Note: the PDK is modified. The flow below ran on IHP SG13G2 with a modified .lib file, in which the cells' delays, pin capacitances and power were randomly rescaled. The results are therefore not those of the original IHP SG13G2. The other PDK files (.lef, .gds, wire RC) are unchanged.

[src/rtl/led_cpu_core.sv]
// Accumulator-style 8-register core with req/ack instruction fetch, carry/zero flags,
// HALT/resume and a divided LED-matrix row scanner. Optional DEBUG_REGS_EN adds dbg_regs/dbg_state.
module led_cpu_core #(
    parameter int DATA_W     = 8,
    parameter int PC_W       = 11,
    parameter int SCAN_DIV_W = 13
) (
    input  logic              clk,
    input  logic              rst_n,
    output logic              imem_req,
    output logic [PC_W-1:0]   imem_addr,
    input  logic              imem_ack,
    input  logic [15:0]       imem_data,
    input  logic              resume,
    output logic              halted,
    output logic              c_flag,
    output logic              z_flag,
    output logic [PC_W-1:0]   pc_out,
    output logic [DATA_W-1:0] row,
`ifdef DEBUG_REGS_EN
    output logic [8*DATA_W-1:0] dbg_regs,
    output logic [1:0]          dbg_state,
`endif
    output logic [7:0]        col
);

    // Handshake: a fetch completes on a cycle where imem_req && imem_ack are both high;
    // imem_req stays high (with imem_addr stable) until that cycle, ack alone is ignored.
    typedef enum logic [1:0] {
        FETCH = 2'd0,
        EXEC  = 2'd1,
        HALT  = 2'd2
    } state_t;

    state_t              state, state_next;
    logic                req_en;
    logic [15:0]         ir;
    logic [PC_W-1:0]     pc;
    logic [DATA_W-1:0]   regs [8];
    logic [SCAN_DIV_W+2:0] scan_cnt;

    logic [4:0]          op;
    logic [2:0]          rd_idx, rs_idx;
    logic [7:0]          imm;
    logic [DATA_W-1:0]   rd_val, rs_val;
    logic [DATA_W-1:0]   alu_res;
    logic                reg_we, c_next, z_next;
    logic [PC_W-1:0]     pc_next, imm_pc;
    logic                fetch_done;
    logic [2:0]          scan_idx;
    logic [DATA_W-1:0]   scan_reg;

    assign op     = ir[15:11];
    assign rd_idx = ir[10:8];
    assign rs_idx = ir[2:0];
    assign imm    = ir[7:0];
    assign rd_val = regs[rd_idx];
    assign rs_val = regs[rs_idx];
    assign imm_pc = PC_W'(imm);

    // req_en keeps imem_req low while in reset and raises it from the first clock after release.
    assign imem_req   = req_en && (state == FETCH);
    assign imem_addr  = pc;
    assign halted     = (state == HALT);
    assign fetch_done = imem_req && imem_ack;

    always_comb begin
        state_next = state;
        case (state)
            FETCH: if (fetch_done) state_next = EXEC;
            EXEC:  state_next = (op == 5'd16) ? HALT : FETCH;
            HALT:  if (resume) state_next = FETCH;
            default: state_next = FETCH;
        endcase
    end

    always_comb begin
        alu_res = '0;
        reg_we  = 1'b0;
        c_next  = c_flag;
        z_next  = z_flag;
        pc_next = pc + 1'b1;
        case (op)
            5'd1:  begin alu_res = rs_val;          reg_we = 1'b1; end
            5'd2:  begin alu_res = DATA_W'(imm);    reg_we = 1'b1; end
            5'd3:  begin {c_next, alu_res} = {1'b0, rd_val} + {1'b0, rs_val}; reg_we = 1'b1; end
            5'd4:  begin alu_res = rd_val - rs_val; c_next = (rd_val < rs_val); reg_we = 1'b1; end
            5'd5:  begin alu_res = rd_val & rs_val; reg_we = 1'b1; end
            5'd6:  begin alu_res = rd_val | rs_val; reg_we = 1'b1; end
            5'd7:  begin alu_res = rd_val ^ rs_val; reg_we = 1'b1; end
            5'd8:  begin alu_res = ~rd_val;         reg_we = 1'b1; end
            5'd9:  begin alu_res = rd_val + 1'b1;   c_next = &rd_val; reg_we = 1'b1; end
            5'd10: begin alu_res = {rd_val[0], rd_val[DATA_W-1:1]}; reg_we = 1'b1; end
            5'd11: begin alu_res = {rd_val[DATA_W-2:0], rd_val[DATA_W-1]}; reg_we = 1'b1; end
            5'd12: pc_next = imm_pc;
            5'd13: begin if (!c_flag) pc_next = imm_pc; c_next = 1'b0; end
            5'd14: begin if (c_flag) pc_next = imm_pc; c_next = 1'b0; end
            5'd15: if (z_flag) pc_next = imm_pc;
            // HALT keeps pc on its own address; resume advances it.
            5'd16: pc_next = pc;
            default: ;
        endcase
        if (op >= 5'd3 && op <= 5'd11) z_next = (alu_res == '0);
    end

    always_ff @(posedge clk or negedge rst_n) begin
        if (!rst_n) begin
            state  <= FETCH;
            req_en <= 1'b0;
            ir     <= '0;
            pc     <= '0;
            pc_out <= '0;
            c_flag <= 1'b0;
            z_flag <= 1'b0;
            for (int i = 0; i < 8; i++) regs[i] <= '0;
        end else begin
            state  <= state_next;
            req_en <= 1'b1;
            if (state == FETCH && fetch_done) ir <= imem_data;
            if (state == EXEC) begin
                if (reg_we) regs[rd_idx] <= alu_res;
                c_flag <= c_next;
                z_flag <= z_next;
                pc     <= pc_next;
                pc_out <= pc;
            end
            if (state == HALT && resume) pc <= pc + 1'b1;
        end
    end

    always_ff @(posedge clk or negedge rst_n) begin
        if (!rst_n) scan_cnt <= '0;
        else        scan_cnt <= scan_cnt + 1'b1;
    end

    assign scan_idx = scan_cnt[SCAN_DIV_W+2 -: 3];
    assign scan_reg = regs[scan_idx];
    assign col      = ~(8'h80 >> scan_idx);

    always_comb begin
        row = '0;
        for (int i = 0; i < DATA_W; i++) row[i] = scan_reg[DATA_W-1-i];
    end

`ifdef DEBUG_REGS_EN
    always_comb begin
        dbg_regs = '0;
        for (int k = 0; k < 8; k++) dbg_regs[k*DATA_W +: DATA_W] = regs[k];
    end
    assign dbg_state = state;
`endif

endmodule
[config.mk]
export PLATFORM = ihp-sg13g2
export DESIGN_NAME = led_cpu_core
export DESIGN_NICKNAME = d
export VERILOG_FILES = /design/src/rtl/led_cpu_core.sv
export SDC_FILE = /design/constraint.sdc
export NUM_CORES = 1
export LEC_CHECK = 0
export BUFFER_PORTS_ARGS = -buffer_cell sg13g2_buf_4
export CORE_MARGIN = 20
export CORE_UTILIZATION = 25
export CTS_CLUSTER_DIAMETER = 30
export DETAILED_ROUTE_END_ITERATION = 12
export LIB_FILES = /design/modified/sg13g2_stdcell_typ_1p20V_25C.lib
export SKIP_LAST_GASP = 1
export SYNTH_ARGS = -nofsm -noshare
export SYNTH_HDL_FRONTEND = slang
export SYNTH_SLANG_ARGS = --single-unit
[constraint.sdc]
create_clock -name clk -period 2.6 [get_ports clk]
set_input_delay 0.78 -clock clk [delete_from_list [all_inputs] [get_ports clk]]
set_output_delay 0.78 -clock clk [all_outputs]
set_load 0.02 [all_outputs]
[ihp-sg13g2_excerpts/config.mk]
# From ihp-sg13g2/config.mk (excerpt)
# A value set with ?= is a default, which the design's own settings replace.
export DONT_USE_CELLS += \
sg13g2_lgcp_1 \
sg13g2_sighold \
sg13g2_slgcp_1 \
sg13g2_dfrbp_2
export CORE_MARGIN ?= 17.5
export PLACE_DENSITY ?= 0.65
export MIN_ROUTING_LAYER    ?= Metal2
export MAX_ROUTING_LAYER    ?= Metal5
[ihp-sg13g2_excerpts/tech.lef]
# From ihp-sg13g2/lef/sg13g2_tech.lef (excerpt)
LAYER Metal1
  TYPE ROUTING ;
  DIRECTION HORIZONTAL ;
  PITCH 0.42 ;
  WIDTH 0.16 ;
END Metal1
LAYER Metal2
  TYPE ROUTING ;
  DIRECTION VERTICAL ;
  PITCH 0.48 ;
  WIDTH 0.20 ;
END Metal2
LAYER Metal3
  TYPE ROUTING ;
  DIRECTION HORIZONTAL ;
  PITCH 0.42 ;
  WIDTH 0.20 ;
END Metal3
LAYER Metal4
  TYPE ROUTING ;
  DIRECTION VERTICAL ;
  PITCH 0.48 ;
  WIDTH 0.20 ;
END Metal4
LAYER Metal5
  TYPE ROUTING ;
  DIRECTION HORIZONTAL ;
  PITCH 0.42 ;
  WIDTH 0.20 ;
END Metal5
# From ihp-sg13g2/lef/sg13g2_stdcell.lef (excerpt)
SITE CoreSite
  CLASS CORE ;
  SIZE 0.48 BY 3.78 ;
END CoreSite
[ihp-sg13g2_excerpts/setRC.tcl]
# From ihp-sg13g2/setRC.tcl (excerpt)
# kohm/um and pF/um, for estimates until the routed wires are extracted.
set_layer_rc -layer Metal2 -resistance 2.53519E-03 -capacitance 1.69121E-04
set_layer_rc -layer Metal3 -resistance 1.54329E-03 -capacitance 1.82832E-04
set_layer_rc -layer Metal4 -resistance 6.31424E-04 -capacitance 1.66454E-04
set_layer_rc -layer Metal5 -resistance 6.84051E-04 -capacitance 8.57431E-05
set_wire_rc -signal -resistance 2.07259E-03 -capacitance 1.73072E-04
set_wire_rc -clock -resistance 2.48603E-03 -capacitance 1.44812E-04
[ihp-sg13g2_excerpts/modified/cells.lib]
/* Modified .lib (not the original IHP SG13G2 values) */
/* An excerpt, not the whole library; the values are the modified ones that the flow read. It holds,
   for a selection of cell families, the type with the most instances after synthesis (run 1). It
   also covers part of the worst setup path after layout (run 1). Some of that path's arcs have
   their delay table, with only the index points near the path's slews and loads. Of an arc's
   conditions, only those that set its delay on the path are kept. Further tables are examples, with
   their first few index points only. Everything else is left out. */
/* /design/modified/sg13g2_stdcell_typ_1p20V_25C.lib (modified) */
library (sg13g2_stdcell_typ_1p20V_25C) {
  delay_model : table_lookup;
  capacitive_load_unit (1,pf);
  leakage_power_unit : "1pW";
  time_unit : "1ns";
  voltage_unit : "1V";
  nom_voltage : 1.2;
  power_lut_template (POWER_7x7ds1) {
    variable_1 : input_transition_time;
    variable_2 : total_output_net_capacitance;
  }
  lu_table_template (TIMING_DELAY_7x7ds1) {
    variable_1 : input_net_transition;
    variable_2 : total_output_net_capacitance;
  }
  power_lut_template (passive_POWER_7x1ds1) {
    variable_1 : input_transition_time;
  }
  cell (sg13g2_a21oi_1) {
    area : 9.072;
    cell_leakage_power : 104.174;
    pin (Y) {
      direction : "output";
      function : "!((A1*A2)+B1)";
    }
    pin (A1) {
      direction : "input";
      capacitance : 0.00295364;
    }
    pin (A2) {
      direction : "input";
      capacitance : 0.0029885;
    }
    pin (B1) {
      direction : "input";
      capacitance : 0.00282072;
    }
  }
  cell (sg13g2_a221oi_1) {
    area : 14.5152;
    pin (Y) {
      direction : "output";
      function : "!((A1*A2)+(B1*B2)+C1)";
      timing () {
        related_pin : "C1";
        timing_sense : negative_unate;
        timing_type : combinational;
        when : "(A1 * !A2 * !B1 * !B2)";
        cell_fall (TIMING_DELAY_7x7ds1) {
          index_1 ("0.174, 0.3294");
          index_2 ("0.001, 0.0234");
          values ( \
            "0.0619351, 0.153526", \
            "0.079179, 0.20487" \
          );
        }
      }
    }
    pin (A1) {
      direction : "input";
      capacitance : 0.00290722;
    }
    pin (A2) {
      direction : "input";
      capacitance : 0.00294242;
    }
    pin (B1) {
      direction : "input";
      capacitance : 0.00286604;
    }
    pin (B2) {
      direction : "input";
      capacitance : 0.00296018;
    }
    pin (C1) {
      direction : "input";
      capacitance : 0.00279878;
    }
  }
  cell (sg13g2_and2_1) {
    area : 9.072;
    cell_leakage_power : 196.782;
    pin (X) {
      direction : "output";
      function : "(A*B)";
      timing () {
        related_pin : "B";
        timing_sense : positive_unate;
        timing_type : combinational;
        cell_fall (TIMING_DELAY_7x7ds1) {
          index_1 ("0.0966, 0.174, 0.3294, 0.6408");
          index_2 ("0.001, 0.0234");
          values ( \
            "0.0983396, 0.156567", \
            "0.122071, 0.18166", \
            "0.155754, 0.218856", \
            "0.201944, 0.271819" \
          );
        }
      }
    }
    pin (A) {
      direction : "input";
      capacitance : 0.00254256;
    }
    pin (B) {
      direction : "input";
      capacitance : 0.00253612;
    }
  }
  cell (sg13g2_buf_1) {
    area : 7.2576;
    cell_leakage_power : 119.142;
    pin (X) {
      direction : "output";
      function : "A";
      timing () {
        related_pin : "A";
        timing_sense : positive_unate;
        timing_type : combinational;
        cell_rise (TIMING_DELAY_7x7ds1) {
          index_1 ("0.0966, 0.174, 0.3294");
          index_2 ("0.0234, 0.039, 0.0648, 0.108");
          values ( \
            "0.168628, 0.217949, 0.2991, 0.435077", \
            "0.19298, 0.242208, 0.323495, 0.459291", \
            "0.229056, 0.27819, 0.359111, 0.494747" \
          );
        }
      }
    }
    pin (A) {
      direction : "input";
      capacitance : 0.00169754;
    }
  }
  cell (sg13g2_dfrbpq_1) {
    area : 48.9888;
    cell_leakage_power : 546.252;
    pin (Q) {
      direction : "output";
      function : "IQ";
      timing () {
        related_pin : "CLK";
        timing_sense : non_unate;
        timing_type : rising_edge;
        cell_rise (TIMING_DELAY_7x7ds1) {
          index_1 ("0.0186, 0.0966");
          index_2 ("0.0234, 0.039");
          values ( \
            "0.161736, 0.193357", \
            "0.189582, 0.221288" \
          );
        }
      }
    }
    pin (CLK) {
      direction : "input";
      capacitance : 0.00221574;
      internal_power () {
        rise_power (passive_POWER_7x1ds1) {
          index_1 ("0.0186, 0.0966");
          values ( \
            "0.00972118, 0.00938124" \
          );
        }
      }
    }
    pin (D) {
      direction : "input";
      capacitance : 0.0011357;
    }
    pin (RESET_B) {
      direction : "input";
      capacitance : 0.00406933;
    }
    ff (IQ,IQN) {
      clear : "RESET_B'";
      clocked_on : "CLK";
      next_state : "D";
    }
  }
  cell (sg13g2_inv_1) {
    area : 5.4432;
    cell_leakage_power : 93.2447;
    pin (Y) {
      direction : "output";
      function : "!(A)";
      timing () {
        related_pin : "A";
        timing_sense : negative_unate;
        timing_type : combinational;
        cell_rise (TIMING_DELAY_7x7ds1) {
          index_1 ("0.0186, 0.0966, 0.174");
          index_2 ("0.001, 0.0234, 0.039");
          values ( \
            "0.0193308, 0.0798031, 0.120449", \
            "0.0374434, 0.119736, 0.162001", \
            "0.0464917, 0.151368, 0.198563" \
          );
        }
      }
    }
    pin (A) {
      direction : "input";
      capacitance : 0.00243733;
    }
  }
  cell (sg13g2_mux2_1) {
    area : 18.144;
    cell_leakage_power : 224.168;
    pin (X) {
      direction : "output";
      function : "(!S*A0)+(S*A1)";
      timing () {
        related_pin : "S";
        timing_sense : negative_unate;
        timing_type : combinational;
        when : "(A0 * !A1)";
        cell_fall (TIMING_DELAY_7x7ds1) {
          index_1 ("0.174, 0.3294, 0.6408");
          index_2 ("0.001, 0.0234, 0.039");
          values ( \
            "0.175872, 0.235829, 0.268951", \
            "0.203642, 0.263684, 0.296716", \
            "0.244259, 0.304324, 0.337442" \
          );
        }
      }
      internal_power () {
        related_pin : "S";
        rise_power (POWER_7x7ds1) {
          index_1 ("0.0186, 0.0966, 0.174");
          index_2 ("0.001, 0.0234, 0.039");
          values ( \
            "0.0109829, 0.0114434, 0.0114767", \
            "0.0108724, 0.0113095, 0.0113802", \
            "0.0108346, 0.0111861, 0.0112607" \
          );
        }
      }
    }
    pin (A0) {
      direction : "input";
      capacitance : 0.00230786;
    }
    pin (A1) {
      direction : "input";
      capacitance : 0.00239423;
    }
    pin (S) {
      direction : "input";
      capacitance : 0.00419176;
    }
  }
  cell (sg13g2_nand2_1) {
    area : 7.2576;
    cell_leakage_power : 103.994;
    pin (Y) {
      direction : "output";
      function : "!(A*B)";
    }
    pin (A) {
      direction : "input";
      capacitance : 0.00256848;
    }
    pin (B) {
      direction : "input";
      capacitance : 0.00265053;
    }
  }
  cell (sg13g2_nand4_1) {
    area : 10.8864;
    pin (Y) {
      direction : "output";
      function : "!(A*B*C*D)";
      timing () {
        related_pin : "D";
        timing_sense : negative_unate;
        timing_type : combinational;
        cell_fall (TIMING_DELAY_7x7ds1) {
          index_1 ("0.0966, 0.174");
          index_2 ("0.001, 0.0234, 0.039");
          values ( \
            "0.0935628, 0.249387, 0.35509", \
            "0.10879, 0.269555, 0.37572" \
          );
        }
      }
    }
    pin (A) {
      direction : "input";
      capacitance : 0.00255522;
    }
    pin (B) {
      direction : "input";
      capacitance : 0.0026792;
    }
    pin (C) {
      direction : "input";
      capacitance : 0.00269587;
    }
    pin (D) {
      direction : "input";
      capacitance : 0.00266941;
    }
  }
  cell (sg13g2_nor2_1) {
    area : 7.2576;
    cell_leakage_power : 106.971;
    pin (Y) {
      direction : "output";
      function : "!(A+B)";
      timing () {
        related_pin : "A";
        timing_sense : negative_unate;
        timing_type : combinational;
        cell_rise (TIMING_DELAY_7x7ds1) {
          index_1 ("0.0186, 0.0966");
          index_2 ("0.001, 0.0234, 0.039");
          values ( \
            "0.0322999, 0.133146, 0.202276", \
            "0.0505202, 0.157111, 0.226473" \
          );
        }
      }
    }
    pin (A) {
      direction : "input";
      capacitance : 0.00246295;
    }
    pin (B) {
      direction : "input";
      capacitance : 0.00236444;
    }
  }
  cell (sg13g2_o21ai_1) {
    area : 9.072;
    cell_leakage_power : 117.775;
    pin (Y) {
      direction : "output";
      function : "!((A1+A2)*B1)";
      timing () {
        related_pin : "A1";
        timing_sense : negative_unate;
        timing_type : combinational;
        cell_rise (TIMING_DELAY_7x7ds1) {
          index_1 ("0.0186, 0.0966");
          index_2 ("0.001, 0.0234");
          values ( \
            "0.0721888, 0.241517", \
            "0.102976, 0.276515" \
          );
        }
      }
      internal_power () {
        related_pin : "B1";
        rise_power (POWER_7x7ds1) {
          index_1 ("0.0186, 0.0966, 0.174");
          index_2 ("0.001, 0.0234");
          values ( \
            "0.00169162, 0.0022046", \
            "0.00153842, 0.00196884", \
            "0.00168653, 0.00182435" \
          );
        }
      }
    }
    pin (A1) {
      direction : "input";
      capacitance : 0.00249495;
    }
    pin (A2) {
      direction : "input";
      capacitance : 0.00247204;
    }
    pin (B1) {
      direction : "input";
      capacitance : 0.00237513;
    }
  }
  cell (sg13g2_or2_1) {
    area : 9.072;
    cell_leakage_power : 102.257;
    pin (X) {
      direction : "output";
      function : "(A+B)";
      timing () {
        related_pin : "A";
        timing_sense : positive_unate;
        timing_type : combinational;
        cell_rise (TIMING_DELAY_7x7ds1) {
          index_1 ("0.0186, 0.0966");
          index_2 ("0.001, 0.0234, 0.039");
          values ( \
            "0.0586214, 0.127235, 0.172405", \
            "0.0972716, 0.166429, 0.211655" \
          );
        }
      }
    }
    pin (A) {
      direction : "input";
      capacitance : 0.00281437;
    }
    pin (B) {
      direction : "input";
      capacitance : 0.00261872;
    }
  }
  cell (sg13g2_tiehi) {
    area : 7.2576;
    cell_leakage_power : 69.0987;
    pin (L_HI) {
      direction : "output";
      function : "1";
    }
  }
  cell (sg13g2_xnor2_1) {
    area : 14.5152;
    cell_leakage_power : 142.18;
    pin (Y) {
      direction : "output";
      function : "!(A^B)";
    }
    pin (A) {
      direction : "input";
      capacitance : 0.00562179;
    }
    pin (B) {
      direction : "input";
      capacitance : 0.00508831;
    }
  }
  cell (sg13g2_xor2_1) {
    area : 14.5152;
    pin (X) {
      direction : "output";
      function : "(A^B)";
      timing () {
        related_pin : "A";
        timing_sense : positive_unate;
        timing_type : combinational;
        when : "!B";
        cell_fall (TIMING_DELAY_7x7ds1) {
          index_1 ("0.0186, 0.0966");
          index_2 ("0.001, 0.0234");
          values ( \
            "0.0622364, 0.105925", \
            "0.0827732, 0.127182" \
          );
        }
      }
    }
    pin (A) {
      direction : "input";
      capacitance : 0.00574527;
    }
    pin (B) {
      direction : "input";
      capacitance : 0.00513561;
    }
  }
}
Results with the modified .lib:
Yosys cells after proc, flatten, opt, wreduce, memory -nomap -nowiden
Index checks and enable logic that the tools add are counted.
{ "op_classes": {"reduce_logical": 18, "bitwise": 8, "div": 0, "muxes": 25, "addsub": 5, "n_eq_ne": 21, "shifts": 1, "mul": 0, "magnitude_cmp": 7} }
{ "op_table": {"columns": ["operator", "n"], "rows": [
  ["8-bit one-hot mux with 11 select lines", 1],
  ["8-bit binary-select mux with 3-bit select", 3],
  ["64-bit bitwise mux", 1],
  ["8-bit 2-to-1 mux", 7],
  ["11-bit 2-to-1 mux", 5],
  ["11-bit one-hot mux with 5 select lines", 1],
  ["5-bit by 4-bit == test with 1-bit output (second input constant)", 8],
  ["8-bit demux with 3-bit select", 1],
  ["5-bit by 3-bit == test with 1-bit output (second input constant)", 4],
  ["16-bit by 1-bit adder with 16-bit output (second input constant)", 1],
  ["8-bit NOT", 2],
  ["4-bit greater-or-equal comparator (second input constant)", 3],
  ["3-bit NOT with 4-bit output", 3],
  ["11-bit by 1-bit adder with 11-bit output (second input constant)", 1],
  ["11-bit OR reduction", 1],
  ["5-bit by 2-bit == test with 1-bit output (second input constant)", 2],
  ["2-bit AND reduction", 5],
  ["8-bit by 8-bit adder with 9-bit output", 1],
  ["8-bit by 1-bit adder with 8-bit output (second input constant)", 1],
  ["8-bit AND", 1],
  ["8-bit zero test", 1],
  ["8-bit less-than comparator", 1],
  ["8-bit OR", 1],
  ["8-bit AND reduction", 1],
  ["21 further kinds", 29]
]} }
{ "word_totals": {"in_bits": 20, "mem_bits_rw": 0, "latch_bits": 0, "romBits": 0, "out_inout_bits": 42, "ff_bits": 123, "mem_count": 0} }

Depth between registers and ports, before layout
Gate-level depths: netlist (run 1).
{ "depth": {"word_depth": 7, "depth_mapped": 16} }

Worst setup path after synthesis (run 1)
OpenSTA, ideal clock, no wires.
{ "synth_path": {"kind": "register -> output", "start": "register scan_cnt[14]", "end": "output port row[1]", "setup_slack_ns": 0.774, "path_stages_with_launch": 5, "path_buffers": 2, "arrival_ns": 1.046, "path_cell_list": "dfrbpq_1 > buf_1 > buf_1 > mux4_1 > mux2_1"} }
{ "synth_via": {"elab_chain_len": 4} }
{ "synth_rtl": {"columns": ["element", "line", "text"], "rows": [
  ["from (decl)", "40", "logic [SCAN_DIV_W+2:0] scan_cnt;"],
  ["from (signal assigned)", "133", "else scan_cnt <= scan_cnt + 1'b1;"],
  ["3-bit NOT with 4-bit output (not written as such)", "137", "assign scan_reg = regs[scan_idx];"],
  ["8-bit binary-select mux with 3-bit select", "137", null],
  ["8-bit 2-to-1 mux (not written as such) (2 in a row)", "137", null],
  ["to (decl)", "19", "output logic [DATA_W-1:0] row,"]
]} }
No other way between the ends. The select of a mux whose other input is x is not followed.

Worst setup path in the final report (run 1)
{ "layout_path": {"start": "register ir[10]", "end": "register regs[13] in the netlist's numbering"} }
{ "layout_via": {"elab_chain_len": 7, "elab_cells_between_ends": 18, "classes_between": "add/sub: 3; order compare: 2; mux: 7; bitwise: 5; reduce/logical: 1"} }
{ "layout_rtl": {"columns": ["element", "line", "text"], "rows": [
  ["from (decl)", "37", "logic [15:0] ir;"],
  ["from (signal assigned)", "119", "if (state == FETCH && fetch_done) ir <= imem_data;"],
  ["3-bit NOT with 4-bit output (not written as such) *", "57, 121", null],
  ["8-bit binary-select mux with 3-bit select", "57", "assign rd_val = regs[rd_idx];"],
  ["8-bit 2-to-1 mux (not written as such) (2 in a row)", "57", null],
  ["8-bit by 1-bit adder with 8-bit output, or another cell as far along", "92", "5'd9: begin alu_res = rd_val + 1'b1; c_next = &rd_val; reg_we = 1'b1; end"],
  ["8-bit one-hot mux with 11 select lines", "83", "case (op)"],
  ["64-bit bitwise mux *", "121", "if (reg_we) regs[rd_idx] <= alu_res;"],
  ["to (signal, indexed assignment)", "121", null],
  ["to (decl)", "39", "logic [DATA_W-1:0] regs [8];"]
]} }
Mark *: on every way between the ends. The rest lies on a longest branch, timed or not. The select of a mux whose other input is x is not followed.
A chain may end at the register's enable or synchronous reset.

Use of the excerpt's cells after synthesis (run 1)
{ "synth_cell_usage": {"columns": ["cell_type", "n", "area_um2"], "rows": [
  ["dfrbpq_1", 123, 6025.6],
  ["nand2_1", 90, 653.2],
  ["o21ai_1", 78, 707.6],
  ["nor2_1", 78, 566.1],
  ["mux2_1", 69, 1251.9],
  ["a21oi_1", 62, 562.5],
  ["buf_1", 56, 406.4],
  ["and2_1", 28, 254.0],
  ["inv_1", 25, 136.1],
  ["xnor2_1", 17, 246.8],
  ["nand4_1", 16, 174.2],
  ["a221oi_1", 15, 217.7],
  ["xor2_1", 15, 217.7],
  ["or2_1", 6, 54.4],
  ["tiehi", 1, 7.3],
  ["types not in the excerpt (22)", 240, 3812.9],
  ["all cells", 919, 15294.4]
]} }

Worst setup path after layout (run 1), arc by arc
Extracted parasitics: loads include the wires, and delays are computed at the effective capacitance, not at the whole load.
{ "layout_path_start": {"kind": "register -> register", "launch_clk_at_ns": 0.3758} }
{ "layout_path_arcs": {"columns": ["cell_type", "pins", "edges", "wire_delay_in_ns", "input_transition_ns", "fanout", "load_pF", "arc_delay_ns"], "rows": [
  ["dfrbpq_1", "CLK to Q", "rise to rise", 0.0000, 0.0289, 8, 0.0327, 0.1840],
  ["buf_1", "A to X", "rise to rise", 0.0002, 0.1007, 8, 0.0506, 0.2552],
  ["mux2_1", "S to X", "rise to fall", 0.0004, 0.2380, 1, 0.0068, 0.2028],
  ["mux4_1", "A2 to X", "fall to fall", 0.0001, 0.0408, 4, 0.0164, 0.2133],
  ["o21ai_1", "A1 to Y", "fall to rise", 0.0002, 0.0736, 5, 0.0222, 0.2570],
  ["a221oi_1", "C1 to Y", "rise to fall", 0.0002, 0.2683, 1, 0.0032, 0.0834],
  ["a221oi_1", "C1 to Y", "fall to rise", 0.0000, 0.1010, 1, 0.0041, 0.1109],
  ["nand4_1", "D to Y", "rise to fall", 0.0000, 0.1184, 3, 0.0162, 0.2042],
  ["and2_1", "B to X", "fall to fall", 0.0002, 0.1774, 2, 0.0120, 0.1521],
  ["xor2_1", "A to X", "fall to fall", 0.0001, 0.0502, 1, 0.0035, 0.0755],
  ["a221oi_1", "B1 to Y", "fall to rise", 0.0000, 0.0357, 2, 0.0188, 0.2536],
  ["buf_1", "A to X", "rise to rise", 0.0002, 0.2832, 8, 0.0324, 0.2463],
  ["a21oi_1", "A1 to Y", "rise to fall", 0.0005, 0.1567, 1, 0.0043, 0.0976]
]} }
{ "layout_path_end": {"arrival_ns": 2.7138, "t_required_ns": 2.8800, "setup_slack_ns": 0.1662} }

Results with the modified .lib:
==> results of run 1 <==
[metrics by stage]
stage,setup WS (ns),hold slack [ns]
after floorplan,0.774,0.180
after global placement,0.271,0.188
after detailed placement,0.224,0.191
after CTS,0.190,0.196
after global routing,0.0447,0.203
final,0.166,0.195
[registers in the layout (all words and copies together), names as in the netlist]
name	count
regs	64
state	2
ir	16
req_en	1
imem_addr	11
c_flag	1
pc_out	11
scan_cnt	16
z_flag	1
[final timing paths]
path | from | endpoint
worst min-delay path | scan_cnt[1]$_DFF_PN0_ | scan_cnt[1]$_DFF_PN0_
worst min register to register | scan_cnt[1]$_DFF_PN0_ | scan_cnt[1]$_DFF_PN0_
worst max-delay path | ir[10]$_DFFE_PN0P_ | regs[13]$_DFFE_PN0P_
worst max register to register | ir[10]$_DFFE_PN0P_ | regs[13]$_DFFE_PN0P_
min in group asynchronous | rst_n | scan_cnt[0]$_DFF_PN0_
max in group asynchronous | rst_n | regs[21]$_DFFE_PN0P_
[power by group]
group / internal, mW / total, mW / switching (mW)
Clock: 1.75 / 2.39 / 0.643
Combinational: 1.29 / 2.58 / 1.29
Sequential: 2.82 / 3.14 / 0.321
[routing by layer]
metal	vias to the layer above	GRT usage, %	wire, um
Metal1	3615	-	-
Metal2	3451	12.7	16800
Metal3	231	9.07	15700
Metal4	3	0.121	1240
Metal5	-	0	12
[placed cells by master, fill, tap and decap left out, drive strengths merged, types with 7 or more instances in the layout]
| cell | netlist | final |
|---|---|---|
| nor2b | 22 | 22 |
| nand2b | 23 | 23 |
| mux2 | 70 | 70 |
| nor4 | 7 | 7 |
| a21oi | 62 | 62 |
| nand4 | 16 | 16 |
| xor2 | 15 | 15 |
| nand3b | 7 | 7 |
| nand2 | 91 | 91 |
| buf | 98 | 211 |
| nor2 | 78 | 78 |
| a22oi | 25 | 25 |
| xnor2 | 17 | 17 |
| dfrbpq | 123 | 123 |
| and2 | 28 | 28 |
| mux4 | 41 | 41 |
| nor3 | 22 | 22 |
| inv | 27 | 32 |
| a221oi | 15 | 15 |
| o21ai | 78 | 78 |
| nand3 | 28 | 28 |
[final cells by class]
type / instances / share of cell area, %
clock buffer: 49 / 8.64
timing repair buffer: 162 / 9.36
sequential: 123 / 34.6
tie: 1 / 0.0417
multi-input combinational: 670 / 46.3
clock inverter: 5 / 0.156
inverter: 27 / 0.865
[kinds of logic (layout without fill, tap and decap cells)]
group                     count (synthesis)  after routing  share of synthesized area, %
DFF                                     123            123                          39.4
other                                     1              1                        0.0475
xor gates and xnor gates                 32             32                          3.04
and+or+nand+nor                         342            342                          19.2
AOI/OAI and AO/OA                       185            185                          11.9
muxes                                   111            111                          18.5
buffers and inverters                   125            243                          7.84
==> impl_metrics.ini, run 1 <==
[run_status]
status = finished with violations
violations = max-fanout violations

[worst_setup_path]
worstPathArrival_ns = 2.71
cp.depth = 12
crit_path_cell_trace = buf_1 -> mux2_1 -> mux4_1 -> o21ai_1 -> a221oi_1 -> a221oi_1 -> nand4_1 -> and2_1 -> xor2_1 -> a221oi_1 -> buf_1 -> a21oi_1
end_kind = flop
crit_type = reg -> reg
cp_slowest_cell = buf_1
critPathBufInv = 2
ff2ff_path_depth = 12
max_stage_delay_ns = 0.26
r2r_setup_slack_ns = 0.17
cp-start-kind = flop
crit_family = compound AO/OA/AOI/OAI gates
critical_path.max_fanout = 8
cp.required_ns = 2.88
path_common_cell = a221oi_1

[detailed_routing]
finalWirelength_um = 33700
vias = 7300
viasPerCell = 7.04
drc = 0
ant_nets = 0
drtIter0Drc = 549
dr.pass1.iters = 5
wl_per_cell_um = 32.5

[die]
io_pins = 62
die_area_sq_mm = 0.0826
rows = 64
die_w_um = 287
initial_core_util_pct = 25.6
die_h_um = 287
nWellTaps = 0
fp.coreArea_sq_mm = 0.0597

[synthesis]
synth-seq-area-share_pct = 39.4
synth.most_common_cell = dfrbpq_1
ys_ff_latch = 123
synth_top_area_cell = dfrbpq_1
synth_area_leaders = dfrbpq_1, mux4_1, mux2_1
synth_flop_cell = dfrbpq_1
synth_top_area_share_pct = 39.4
yosys-top-cells-count = dfrbpq_1, nand2_1, nor2_1, o21ai_1, mux2_1
synth_nets = 939
avgSynthCellArea_sq_um = 16.6
synthDistinctLibCells = 37
synth_area_sq_mm = 0.0153
ys_warn_count = 1
synthCells = 919

[flow_run]
drv_cap = 0

[power]
power_density_mw_per_mm2 = 466
p_leak_nw = 3240
power_mw = 8.11
irDropWorstVdd_mv = 6.11

[placed_design]
dpl.hpwl_um = 25900
gp_congestion = 0.496
numPlacedInstances = 983
io_buffers = 61
place_area_sq_mm = 0.0159

[final_layout]
fin_util_pct = 29.2
register_area_sq_mm = 0.00603
antennaDiodeCount = 0
drive_gt1_share_pct = 11.9
final_nets = 1054
area_growth_pct = 13.8
fin_area_sq_mm = 0.0174
layout.cells.non_filler = 1037
fill_cells = 3931
multi_input_area_sq_mm = 0.00806

[sta]
finalMaxSlewViolations = 0
period_share_pct = 93.6
maxSlewHeadroom_pct = 77.4
drv_fanout = 1
setup_viol = 0
clock.fmax_mhz = 411
rsz0062_at_grt = false
setup_tns_ns = 0
finalClockSkew_ns = 0.0102
layout_min_cycle_time_ns = 2.43
hold_violations = 0
tightest_slew_ns = 0.566

[global_route]
grt_max_degree = 17
globalRouteOverflowTotal = 0
antenna_found_initial = 0
grt_pass1_vias = 7382
grt_use_total_pct = 5.38
grt_first_pass_wirelength_um = 51700

[clocking]
clock_latency_ns = 0.38
cts-buffers-inserted = 49
clk_pin_slew_worst_paths_ns = 0.03
cts_tree = done
root_buffer = buf_8
cts_setup_buffers = 0
h-tree-depth = 5
cts-hold-fix-buffers = 0
clock-sinks = 123
clockBufferDepth = 3
ctsResizeCount = 0

[hold_path]
hold_class = reg -> reg
hold_depth = 1
(Power assumes the default switching activity.)
==> run 2: changes to the inputs <==
- RECOVER_POWER: not set -> 100
- REMOVE_ABC_BUFFERS: not set -> 1
Results with the modified .lib:
==> impl_metrics.ini, run 2 (synthesis results as in run 1) <==
[power]
p_leak_nw = 3260
power_density_mw_per_mm2 = 468
irDropWorstVdd_mv = 4.64

[worst_setup_path]
end_kind = flop
ff2ff_path_depth = 13
critical_path.max_fanout = 8
r2r_setup_slack_ns = 0.29
rr_startpoint = ir[8]$_DFFE_PN0P_
rr_endpoint = regs[62]$_DFFE_PN0P_
crit_type = reg -> reg
cp.required_ns = 2.88
cp-start-kind = flop
worstPathArrival_ns = 2.59

[final_layout]
final_nets = 1059
fin_area_sq_mm = 0.0171
fill_cells = 3950
final_common_cell = buf_1
area_growth_pct = 12.1
largest_reg_flops = 64
layout.cells.non_filler = 1042
antennaDiodeCount = 0
top_regs = regs x64, ir x16, scan_cnt x16
top_register = regs
drive_gt1_share_pct = 7.87
final_cell_mix = buf_1, dfrbpq_1, nand2_1

[run_status]
violations = max-fanout violations
status = finished with violations

[detailed_routing]
viasPerCell = 6.98
wl_per_cell_um = 33.0
drc = 0
vias = 7272
dr.pass1.iters = 6
ant_nets = 0
drtIter0Drc = 389
finalWirelength_um = 34400

[sta]
drv_fanout = 1
tightest_slew_ns = 0.585
layout_min_cycle_time_ns = 2.31
period_share_pct = 88.8
rsz0062_at_grt = false
maxSlewHeadroom_pct = 76.7
finalMaxSlewViolations = 0
clock.fmax_mhz = 433
setup_tns_ns = 0
worst_hold_slack_ns = 0.193
hold_violations = 0
layout_setup_ws_ns = 0.291
setup_viol = 0
finalClockSkew_ns = 0.0115

[die]
fp.coreArea_sq_mm = 0.0597
nWellTaps = 0
initial_core_util_pct = 25.6
io_pins = 62
die_area_sq_mm = 0.0826
die_w_um = 287
die_h_um = 287
rows = 64

[global_route]
globalRouteOverflowTotal = 0
grt_first_pass_wirelength_um = 52900
grt_pass1_vias = 7481
antenna_found_initial = 0
grt_max_degree = 17
grt_use_total_pct = 5.50

[hold_path]
hold_class = reg -> reg
whs_endpoint = scan_cnt[11]$_DFF_PN0_
hold_start = scan_cnt[11]$_DFF_PN0_
hold_depth = 1

[clocking]
clock-sinks = 123
cts-buffers-inserted = 49
root_buffer = buf_8
clockBufferDepth = 3
cts-hold-fix-buffers = 0
clk_pin_slew_worst_paths_ns = 0.03
cts_tree = done
clock_latency_ns = 0.38
cts_setup_buffers = 0
h-tree-depth = 5
ctsResizeCount = 0

[flow_run]
drv_cap = 0

[placed_design]
dpl.hpwl_um = 26400
gp_congestion = 0.518
io_buffers = 61
place_area_sq_mm = 0.0159
dp_slack_ns = 0.344
numPlacedInstances = 988
[run 2: changes by cell type in the layout (fill, tap and decap cells not counted)]
cell / before / now
buf_1: 95 / 139
buf_2: 6 / 9
mux2_1: 69 / 70
buf_4: 61 / 18
dlygate4sd2_1: 0 / 1
mux2_2: 1 / 0
[run 2: power breakdown]
part / switching (mW) / total, mW / internal, mW
Combinational: 1.32 / 2.52 / 1.20
Sequential: 0.306 / 3.12 / 2.82
Clock: 0.635 / 2.39 / 1.75
Total: 2.26 / 8.03 / 5.76
[run 2: layer usage]
metal / global-route usage, % / wire length, um / vias to the layer above
Metal5: 0 / 9 / -
Metal4: 0.147 / 1240 / 2
Metal3: 9.65 / 17000 / 182
Metal1: - / - / 3629
Metal2: 12.5 / 16200 / 3459
[run 2: worst max path at each step]
| stage | start | endpoint | slack [ns] |
|---|---|---|---|
| after floorplan | ir[8]$_DFFE_PN0P_ | z_flag$_DFFE_PN0P_ | 0.39 |
| after global placement | ir[8]$_DFFE_PN0P_ | regs[21]$_DFFE_PN0P_ | 0.41 |
| after detailed placement | ir[8]$_DFFE_PN0P_ | regs[62]$_DFFE_PN0P_ | 0.34 |
| after CTS | scan_cnt[13]$_DFF_PN0_ | row[4] | 0.29 |
| after global routing | ir[8]$_DFFE_PN0P_ | regs[29]$_DFFE_PN0P_ | 0.11 |
| final | ir[8]$_DFFE_PN0P_ | regs[62]$_DFFE_PN0P_ | 0.29 |
[run 2: metrics by stage]
step                util, %  power (mW)
floorplan                 -        4.79
global placement       26.7        5.68
detailed placement     26.7        5.74
CTS                    29.2        8.14
global route           28.7        8.43
finish                 28.7        8.03
[run 2: worst max-delay path, cell delays in order, from the launching register on]
cell and delay [ns]:
dfrbpq_1 0.15, buf_1 0.21, mux4_1 0.19, mux2_1 0.15
buf_1 0.22, inv_1 0.10, nor3_2 0.13, nand3_1 0.12
mux2_1 0.13, a221oi_1 0.18, o21ai_1 0.08, o21ai_1 0.17
buf_1 0.26, a21oi_1 0.11
[run 2: area by class of cell]
type | count | area, sq um | area share (%)
Clock buffer | 49 | 1500 | 8.77
Clock inverter | 5 | 27.2 | 0.159
Inverter | 27 | 151 | 0.878
Multi-Input combinational cell | 670 | 8060 | 47.0
Sequential cell | 123 | 6030 | 35.2
Tie cell | 1 | 7.26 | 0.0423
Timing Repair Buffer | 167 | 1370 | 7.97
==> run 3: changes to the inputs <==
- clock period: 2.6 -> 2.05 ns (I/O delays scaled with it)
Results with the modified .lib:
==> impl_metrics.ini, run 3 (synthesis results as in run 1) <==
[run_status]
status = finished with violations
violations = max-fanout violations

[clocking]
h-tree-depth = 5
root_buffer = buf_8
cts-buffers-inserted = 49
cts-hold-fix-buffers = 0
clockBufferDepth = 3
clock-sinks = 123
cts_tree = done
clock_latency_ns = 0.39
clk_pin_slew_worst_paths_ns = 0.03

[final_layout]
final_nets = 1146
drive_gt1_share_pct = 12.2
largest_reg_flops = 64
fill_cells = 3958
final_common_cell = buf_1
area_growth_pct = 18.8
top_register = regs
antennaDiodeCount = 0
fin_util_pct = 30.5
final_cell_mix = buf_1, dfrbpq_1, nand2_1
fin_area_sq_mm = 0.0182
top_regs = regs x64, ir x16, scan_cnt x16

[detailed_routing]
wl_metal2_um = 16700
vias = 7702
ant_nets = 0
drc = 0
dr.pass1.iters = 4
metal3_wirelength_um = 17300
drtIter0Drc = 379
viasPerCell = 6.82
wl_metal4_um = 1640
wl_per_cell_um = 31.5
finalWirelength_um = 35600

[placed_design]
io_buffers = 61
place_area_sq_mm = 0.0164
gp_congestion = 0.505
dpl.hpwl_um = 27000

[worst_setup_path]
cp-start-kind = flop
critical_path.max_fanout = 8
end_kind = flop
cp.required_ns = 2.34
cp_slowest_cell = mux4_1
worstPathArrival_ns = 2.31
path_common_cell = nand4_1
max_stage_delay_ns = 0.20
crit_family = simple AND/OR/NAND/NOR gates
crit_type = reg -> reg
crit_path_cell_trace = buf_8 -> mux2_1 -> mux4_1 -> nand2b_2 -> buf_1 -> a21o_1 -> nand4_1 -> nand4_1 -> buf_1 -> buf_1 -> nand4_1 -> nand4_1 -> o21ai_1 -> nand4_1 -> o21ai_1
critPathBufInv = 4

[global_route]
globalRouteOverflowTotal = 0
grt_pass1_vias = 7668
antenna_found_initial = 0
grt_first_pass_wirelength_um = 53600
grt_use_total_pct = 5.61
grt_max_degree = 17

[sta]
setup_viol = 0
finalMaxSlewViolations = 0
worst_hold_slack_ns = 0.192
period_share_pct = 98.4
tightest_slew_ns = 0.441
maxSlewHeadroom_pct = 82.4
hold_violations = 0
drv_fanout = 1
rsz0062_at_grt = true
clock.fmax_mhz = 496
finalClockSkew_ns = 0.0158
layout_min_cycle_time_ns = 2.02

[power]
switchingPower_mw = 3.00
p_sw_share_pct = 28.2
power_density_mw_per_mm2 = 585
power.share.combinational_pct = 33.9
p_leak_nw = 3180
clkPwrFrac_pct = 28.7
seq_power_share_pct = 37.4
irDropWorstVdd_mv = 8.94
cell_internal_pwr_mw = 7.64

[die]
die_h_um = 287
die_w_um = 287
io_pins = 62
die_area_sq_mm = 0.0826
fp.coreArea_sq_mm = 0.0597
rows = 64
initial_core_util_pct = 25.6
nWellTaps = 0

[hold_path]
hold_class = reg -> reg

[flow_run]
drv_cap = 0
[run 3: changes by cell type in the layout (fill, tap and decap cells not counted), moves of 3 or more]
cell,delta
buf_4,+13
mux2_2,+3
a21oi_1,-4
buf_8,+14
nor2_2,+4
buf_2,+8
mux2_1,-3
a21oi_2,+4
dfrbpq_1,-6
nor2_1,-4
dfrbpq_2,+6
buf_1,+53
[run 3: final timing paths]
path	start	endpoint	slack (ns)	cells after the start
worst min-delay path	scan_cnt[11]$_DFF_PN0_	scan_cnt[11]$_DFF_PN0_	0.19	1
worst max register to register	ir[10]$_DFFE_PN0P_	z_flag$_DFFE_PN0P_	0.03	15
worst min register to register	scan_cnt[11]$_DFF_PN0_	scan_cnt[11]$_DFF_PN0_	0.19	1
worst max-delay path	ir[10]$_DFFE_PN0P_	z_flag$_DFFE_PN0P_	0.03	15
min in group asynchronous	rst_n	req_en$_DFF_PN0_	0.75	1
max in group asynchronous	rst_n	regs[33]$_DFFE_PN0P_	0.62	4
[run 3: metal layers]
metal | track usage, % | part of all wire, % | vias up
Metal3 | 9.78 | 48 | 239
Metal1 | - | - | 3816
Metal5 | 0 | 0.12 | -
Metal2 | 12.7 | 47 | 3644
Metal4 | 0.252 | 4.6 | 3
[run 3: final cells by class]
cell class	count	area [sq um]	area share, %
Tie cell	1	7.26	0.0399
Sequential cell	123	6040	33.2
Clock inverter	5	27.2	0.150
Clock buffer	49	1500	8.28
Timing Repair Buffer	254	2330	12.8
Inverter	27	154	0.848
Multi-Input combinational cell	670	8120	44.7
[run 3: repair_timing]
action | 4_1_cts | 5_1_grt
endpoints found under the setup margin | 33 | 60
pin swaps | 2 | 19
gates resized for setup | 6 | 55
setup buffers | 0 | 25
[run 3: metrics by stage]
step | TNS, ns | setup WS (ns) | power, mW | std cells
floorplan | -0.550 | -0.156 | 6.08 | 821
global placement | -0.586 | -0.0759 | 7.34 | 1050
detailed placement | -1.15 | -0.136 | 7.41 | 1050
CTS | -0.00170 | -0.00170 | 10.5 | 1104
global route | -0.699 | -0.0696 | 11.2 | 1129
finish | 0 | 0.0329 | 10.6 | 1129
[run 3: power groups by stage]
| stage | clock (mW) | combinational, mW | sequential, mW |
|---|---|---|---|
| floorplan | 0 | 2.11 | 3.97 |
| global placement | 0 | 3.37 | 3.97 |
| detailed placement | 0 | 3.42 | 3.99 |
| CTS | 3.07 | 3.45 | 3.97 |
| global route | 3.21 | 3.92 | 4.04 |
| finish | 3.05 | 3.61 | 3.97 |
